[src/rtl/main_mem_arb_pkg.sv]
// Shared types for the main-memory arbiter: FSM states, requester ids and
// default widths.
package main_mem_arb_pkg;

    localparam int ADDR_W_DEF = 32;
    localparam int DATA_W_DEF = 32;
    localparam int GRANT_W    = 2;

    typedef enum logic [1:0] {
        IDLE     = 2'd0,
        FETCH_LD = 2'd1,
        EXEC_LD  = 2'd2,
        EXEC_ST  = 2'd3
    } arb_state_t;

    typedef enum logic [GRANT_W-1:0] {
        NONE  = 2'd0,
        FETCH = 2'd1,
        EXEC  = 2'd2
    } arb_id_t;

endpackage

[src/rtl/main_mem_arb_pick.sv]
// Two-way round-robin picker: on a tie the requester that did not win last
// time is chosen; a lone requester always wins.
module main_mem_arb_pick
    import main_mem_arb_pkg::*;
(
    input  logic    fetch_req,
    input  logic    exec_req,
    input  arb_id_t last_winner,
    output arb_id_t winner
);

    always_comb begin
        winner = NONE;
        if (fetch_req && exec_req) begin
            winner = (last_winner == FETCH) ? EXEC : FETCH;
        end else if (fetch_req) begin
            winner = FETCH;
        end else if (exec_req) begin
            winner = EXEC;
        end
    end

endmodule

[src/rtl/main_mem_arbiter.sv]
// Shares one main-memory port between instruction fetch (loads) and the
// memory execution element (loads and stores), one transaction at a time.
module main_mem_arbiter
    import main_mem_arb_pkg::*;
#(
    parameter int ADDR_W = ADDR_W_DEF,
    parameter int DATA_W = DATA_W_DEF
) (
    input  logic              clk,
    input  logic              reset,
    input  logic [ADDR_W-1:0] fetch_mem_out_addr,
    input  logic              fetch_mem_out_valid,
    output logic              fetch_mem_out_ready,
    output logic [DATA_W-1:0] fetch_mem_out_data,
    input  logic [ADDR_W-1:0] exec_mem_out_addr,
    input  logic              exec_mem_out_valid,
    output logic              exec_mem_out_ready,
    output logic [DATA_W-1:0] exec_mem_out_data,
    input  logic [ADDR_W-1:0] exec_mem_in_addr,
    input  logic [DATA_W-1:0] exec_mem_in_data,
    input  logic              exec_mem_in_valid,
    output logic              exec_mem_in_ready,
    output logic [ADDR_W-1:0] main_mem_out_addr,
    output logic              main_mem_out_valid,
    input  logic              main_mem_out_ready,
    input  logic [DATA_W-1:0] main_mem_out_data,
    output logic [ADDR_W-1:0] main_mem_in_addr,
    output logic [DATA_W-1:0] main_mem_in_data,
    output logic              main_mem_in_valid,
    input  logic              main_mem_in_ready,
    output logic [1:0]        grant_id
);

    arb_state_t        state_reg, state_next;
    arb_id_t           last_winner_reg, last_winner_next;
    logic [ADDR_W-1:0] addr_reg, addr_next;
    logic [DATA_W-1:0] data_reg, data_next;
    arb_id_t           winner;

    main_mem_arb_pick u_pick (
        .fetch_req   (fetch_mem_out_valid),
        .exec_req    (exec_mem_out_valid | exec_mem_in_valid),
        .last_winner (last_winner_reg),
        .winner      (winner)
    );

    // last_winner starts at EXEC so fetch takes the first tie after reset
    always_ff @(posedge clk or negedge reset) begin
        if (!reset) begin
            state_reg       <= IDLE;
            last_winner_reg <= EXEC;
            addr_reg        <= '0;
            data_reg        <= '0;
        end else begin
            state_reg       <= state_next;
            last_winner_reg <= last_winner_next;
            addr_reg        <= addr_next;
            data_reg        <= data_next;
        end
    end

    always_comb begin
        state_next       = state_reg;
        last_winner_next = last_winner_reg;
        addr_next        = addr_reg;
        data_next        = data_reg;
        case (state_reg)
            IDLE: begin
                if (winner == FETCH) begin
                    state_next = FETCH_LD;
                    addr_next  = fetch_mem_out_addr;
                    data_next  = '0;
                end else if (winner == EXEC) begin
                    // a pending store beats a pending load from the same unit
                    if (exec_mem_in_valid) begin
                        state_next = EXEC_ST;
                        addr_next  = exec_mem_in_addr;
                        data_next  = exec_mem_in_data;
                    end else begin
                        state_next = EXEC_LD;
                        addr_next  = exec_mem_out_addr;
                        data_next  = '0;
                    end
                end
            end
            FETCH_LD: begin
                if (main_mem_out_ready) begin
                    state_next       = IDLE;
                    last_winner_next = FETCH;
                end
            end
            EXEC_LD: begin
                if (main_mem_out_ready) begin
                    state_next       = IDLE;
                    last_winner_next = EXEC;
                end
            end
            EXEC_ST: begin
                if (main_mem_in_ready) begin
                    state_next       = IDLE;
                    last_winner_next = EXEC;
                end
            end
            default: state_next = IDLE;
        endcase
    end

    always_comb begin
        main_mem_out_addr   = '0;
        main_mem_out_valid  = 1'b0;
        main_mem_in_addr    = '0;
        main_mem_in_data    = '0;
        main_mem_in_valid   = 1'b0;
        fetch_mem_out_ready = 1'b0;
        fetch_mem_out_data  = '0;
        exec_mem_out_ready  = 1'b0;
        exec_mem_out_data   = '0;
        exec_mem_in_ready   = 1'b0;
        grant_id            = NONE;
        case (state_reg)
            FETCH_LD: begin
                grant_id            = FETCH;
                main_mem_out_valid  = 1'b1;
                main_mem_out_addr   = addr_reg;
                fetch_mem_out_ready = main_mem_out_ready;
                fetch_mem_out_data  = main_mem_out_ready ? main_mem_out_data : '0;
            end
            EXEC_LD: begin
                grant_id           = EXEC;
                main_mem_out_valid = 1'b1;
                main_mem_out_addr  = addr_reg;
                exec_mem_out_ready = main_mem_out_ready;
                exec_mem_out_data  = main_mem_out_ready ? main_mem_out_data : '0;
            end
            EXEC_ST: begin
                grant_id          = EXEC;
                main_mem_in_valid = 1'b1;
                main_mem_in_addr  = addr_reg;
                main_mem_in_data  = data_reg;
                exec_mem_in_ready = main_mem_in_ready;
            end
            default: ;
        endcase
    end

endmodule

[config.mk]
export PLATFORM = ihp-sg13g2
export DESIGN_NAME = main_mem_arbiter
export DESIGN_NICKNAME = d
export VERILOG_FILES = /design/src/rtl/main_mem_arb_pkg.sv /design/src/rtl/main_mem_arb_pick.sv /design/src/rtl/main_mem_arbiter.sv
export SDC_FILE = /design/constraint.sdc
export NUM_CORES = 1
export LEC_CHECK = 0
export ABC_AREA = 1
export BUFFER_PORTS_ARGS = -buffer_cell sg13g2_buf_2
export CAP_MARGIN = 5
export CORE_ASPECT_RATIO = 0.5
export CORE_UTILIZATION = 41
export CTS_CLUSTER_SIZE = 5
export DETAILED_ROUTE_END_ITERATION = 10
export PLACE_DENSITY = 0.79
export SYNTH_ARGS = -nofsm -noshare
export SYNTH_HDL_FRONTEND = slang
export SYNTH_SLANG_ARGS = --single-unit
[constraint.sdc]
create_clock -name clk -period 1.15 [get_ports clk]
set_clock_uncertainty 0.1 [all_clocks]
set_input_delay 0.2875 -clock clk [delete_from_list [all_inputs] [get_ports clk]]
set_output_delay 0.2875 -clock clk [all_outputs]
set_load 0.02 [all_outputs]
### Word level (Yosys, flattened, before mapping)

Index checks and enable logic that the tools add are counted.
Widths: inputs -> output; s select.

* register bits: 68
* output and inout port bits: 167
* logic and storage cells: 57

* equal/unequal tests: 11
* muxes and demuxes: 32
* bitwise operators: 1
* reduce and logical (&&, ||, !) cells: 9

Operator list (count)
* $mux 32: 12
* $mux 2: 11
* $pmux 2 s3: 2
* $eq 2x1->1 const B: 3
* $eq 2x2->1 const B: 3
* $mux 1: 6
* $ne 2x2->1 const B: 3
* $pmux 2 s2: 1
* $reduce_and 4->1: 1
* $reduce_or 2->1: 2
* $ne 3x3->1 const B: 1
* $reduce_and 3->1: 1
* $reduce_bool 3->1: 1
* $logic_not 2->1: 1
* $ne 2x1->1 const B: 1
* $reduce_and 2->1: 1
* $reduce_bool 2->1: 1
* $logic_and 1x1->1: 1
* $or 1x1->1: 1

### Logic depth before layout (Yosys ltp)

* depth after elaboration: 8
* depth in mapped cells: 11

### Modules after synthesis

From an unflattened synthesis, not the netlist that was laid out.

* cells, all modules: 743
* area total of the unflattened synthesis: 8558.5 um2

Modules (own cells, without submodules)
* main_mem_arbiter: instances 1, cells an instance 736, area each 8496.8 um2
* main_mem_arb_pick: instances 1, cells an instance 7, area each 61.7 um2

### Worst setup path before layout

No wires, ideal clock.

* kind: input to output
* from: in main_mem_out_ready
* to: out exec_mem_out_data[0]
* arrival: 1.022 ns
* required time: 0.762 ns
* slack: -0.260 ns
* cell stages on the path: 5
* path buffers: 1
* path through: inv_1 > nor3_1 > inv_1 > buf_1 > nor2_1

* word-level cells in the longest chain between the ends: 2

RTL lines
* from (decl): RTL line main_mem_arbiter.sv:25 `input logic main_mem_out_ready,`
* $mux 32: RTL line main_mem_arbiter.sv:133 `exec_mem_out_data = main_mem_out_ready ? main_mem_out_data : '0;`
* $mux 32: RTL line main_mem_arbiter.sv:120 `case (state_reg)`
* to (decl): RTL line main_mem_arbiter.sv:18 `output logic [DATA_W-1:0] exec_mem_out_data,`

Every way passes these cells.

### Final worst setup path

* from: reg state_reg[1]
* to: out exec_mem_out_data[11]

* word-level cells in the longest chain between the ends: 2

RTL lines
* from (decl): RTL line main_mem_arbiter.sv:34 `arb_state_t state_reg, state_next;`
* from (signal assigned): RTL line main_mem_arbiter.sv:55 `state_reg <= state_next;`
* $eq 2x2->1: RTL line main_mem_arbiter.sv:120
* $mux 32: RTL line main_mem_arbiter.sv:120

Every way passes these cells.

==> run metrics <==
Final nets=around 1400; Critical Path AT=approximately 1.2 ns; Avg Vias per Cell=around 5.6; VDD IR max=~0.026 V; Top cell by count, worst path=buf_8; antenna-violating nets left=0; first drt pass iteration count=5; crit-path leading delay family=buffers and inverters; FMAX=roughly 650 MHz; Logic pwr share=between 50% and 60%; Hold Crit Class=input pin to flip-flop; Crit. Startpoint=state_reg[1]; IO Count=334; Clock Tree Root=buf_8; #FFs+latches synth=between 60 and 70; initial antenna violation count=0; Worst path max stage delay=0.22 ns; clock power share=~18%; YS warnings=1; n_taps=0; pin count of the biggest net entering global routing=17; status=complete, but fails checks; RSZ-0062 raised after global routing=true; Worst Path Buf+Inv=5; Internal=about 11000 uW; cts hold-fix bufs=0; sequential power share=about 30%; Net Switching=a little over 6000 uW; Final min period=~1.5 ns; Startpoint Class=flip-flop; port buffer count=~330; max-fanout violation count=1; slew at the pin closest to its max-slew limit=0.2339 ns; total power draw=between 15000 and 20000 uW; first-pass GRT wire length=42.70 mm; vias in the first global route=about 5900; Vias=between 6000 and 7000; slowest stage cell on the critical path=dfrbpq_2; Final WS setup=-0.3942 ns; Bufs on Longest Clock Path=2; diode count=0; Required @ worst endpoint=between 0.7 and 0.8 ns; relative slew slack=around nine tenths; CTS tree=built; critical setup path kind=flip-flop to output pin; clock net sink count=68; First DRT Iteration DRCs=627; DRC=0; cell count after synthesis=approximately 740; launch point of the worst reg-to-reg path=state_reg[1]; Starting Density=between 40% and 50%; routed wl Metal3=~11 mm; Die Wd=237.5 um; fin crit share=134.3%; sw frac=36.11%; CP Cell Sequence=buf_1 -> inv_2 -> nor3_2 -> inv_4 -> buf_8 -> nor2_2 -> buf_8; Sum Neg Setup Slack=-56.55 ns; Die Footprint=~32000 sq um; most frequent cells in the layout=333 x buf_2, 165 x inv_1, 151 x nor2_2, 79 x nor2_1, 77 x buf_8; detailed-route wire length=33.07 mm; Net Count, Synth=roughly 900; Worst Setup End Kind=output pin; die height=approximately 140 um; Metal4 routed WL=slightly below 3 mm; Netlist cell types=19; total grt overflow=0; Post-Syn Area per Cell=11.39 sq um; Reg clk slew, reported paths=approximately 0.030 ns; failing checks=max-fanout violations, negative setup slack; Wirelength per Cell=~28 um; clock latency on the worst-skew pair=roughly 0.29 ns; area delta synth->final=77.50%; crit path max fanout=8; fraction of layout cells with a size suffix above 1=approximately 53%; final-report hold violation count=0; GPL Wtd Cong=~0.59; sequential area share after synthesis=around two fifths; Metal2 Wirelength=18.66 mm; row cnt=26; synthesized area=around 8400 sq um; Core ar.=around 20000 sq um; H-tree depth=4; power density over cell area=around 1100 nW/um^2; Post-DP HPWL=about 24 mm; hold_sp=exec_mem_in_data[14]; worst hold-check slack=between 0.06 and 0.07 ns; final setup vio count=roughly 230; Slew Viols, Final=0; most common cell after layout, fill and taps aside=buf_2; Num CTS Buffers=17; Max Cap Viol=0; GRT Total Usage=a little under an eighth; Leak=0.4760 uW
synthesized netlist by cell type (all sizes together):
master / number / area, sq um
nor2: 230 / 1680
inv: 159 / 867.3
dfrbpq: 68 / 3331
nor3: 55 / 499.0
buf: 52 / 513.5
nand2: 47 / 344.7
a21oi: 45 / 408.2
o21ai: 34 / 308.4
nand3: 23 / 208.7
nor2b: 22 / 203.2
a21o: 2 / 25.40
xor2: 1 / 14.52
metal layers:
layer / GRT usage [%] / up-vias / share of wire, %
Metal2: 33.23 / 3070 / 56
Metal4: 0.4612 / 6 / 9.0
Metal3: 14.62 / 428 / 35
Metal5: 0 / - / 0.021
Metal1: - / 3173 / -
final timing paths:
path                                          to  slack (ns)  cells after the start
max                        exec_mem_out_data[11]       -0.39                      7
min                                 data_reg[14]        0.07                      3
max reg2reg                         addr_reg[27]       -0.17                     10
min reg2reg                         data_reg[27]        0.20                      2
max in group asynchronous            data_reg[0]        0.45                      3
min in group asynchronous           addr_reg[25]        0.14                      1
area by class of cell:
type                            count  area (sq um)
Timing Repair Buffer              482          5519
Fill cell                         844          4942
Multi-Input combinational cell    459          4347
Sequential cell                    68          3339
Inverter                          159         898.1
Clock buffer                       17         749.3
Clock inverter                     12         65.32
worst min-delay path: cells and delay by family:
kind / cells / cell delay [ns]
buffers and inverters: 1 / 0.06
AOI/OAI and AO/OA: 1 / 0.04
and+or+nand+nor: 1 / 0.04
timing repair:
action                                  CTS  global route
setup buffers                            13            11
gates resized for setup                  60            60
pin swaps                                 9            16
endpoints found under the setup margin  216           228
kinds of logic (layout without fill, tap and decap cells):
kind of cell | after synthesis | after routing | synth area share, %
AND/OR/NAND/NOR | 377 | 377 | 34.93
buffers and inverters | 211 | 670 | 16.43
AO/OA/AOI/OAI | 81 | 81 | 8.830
flip-flops | 68 | 68 | 39.64
XOR/XNOR | 1 | 1 | 0.1727
power by group through the flow:
stage	registers (uW)	logic, uW	clock network, uW
5_1_grt	5200	9580	3130
3_3_place_gp	5090	7240	0
6_report	5140	8980	3010
3_5_place_dp	5110	7430	0
2_1_floorplan	4980	4420	0
4_1_cts	5110	8120	3010
per-stage QoR:
step	setup WS (ns)	std cells	cell area, sq um	utilization (%)
2_1_floorplan	-0.06564	738	9139	-
3_3_place_gp	-0.1371	1149	12920	65.04
3_5_place_dp	-0.1682	1149	12920	65.04
4_1_cts	-0.3582	1188	14290	71.94
5_1_grt	-0.4580	1197	14920	75.11
6_report	-0.3942	1197	14920	75.11
(Power assumes the default switching activity.)
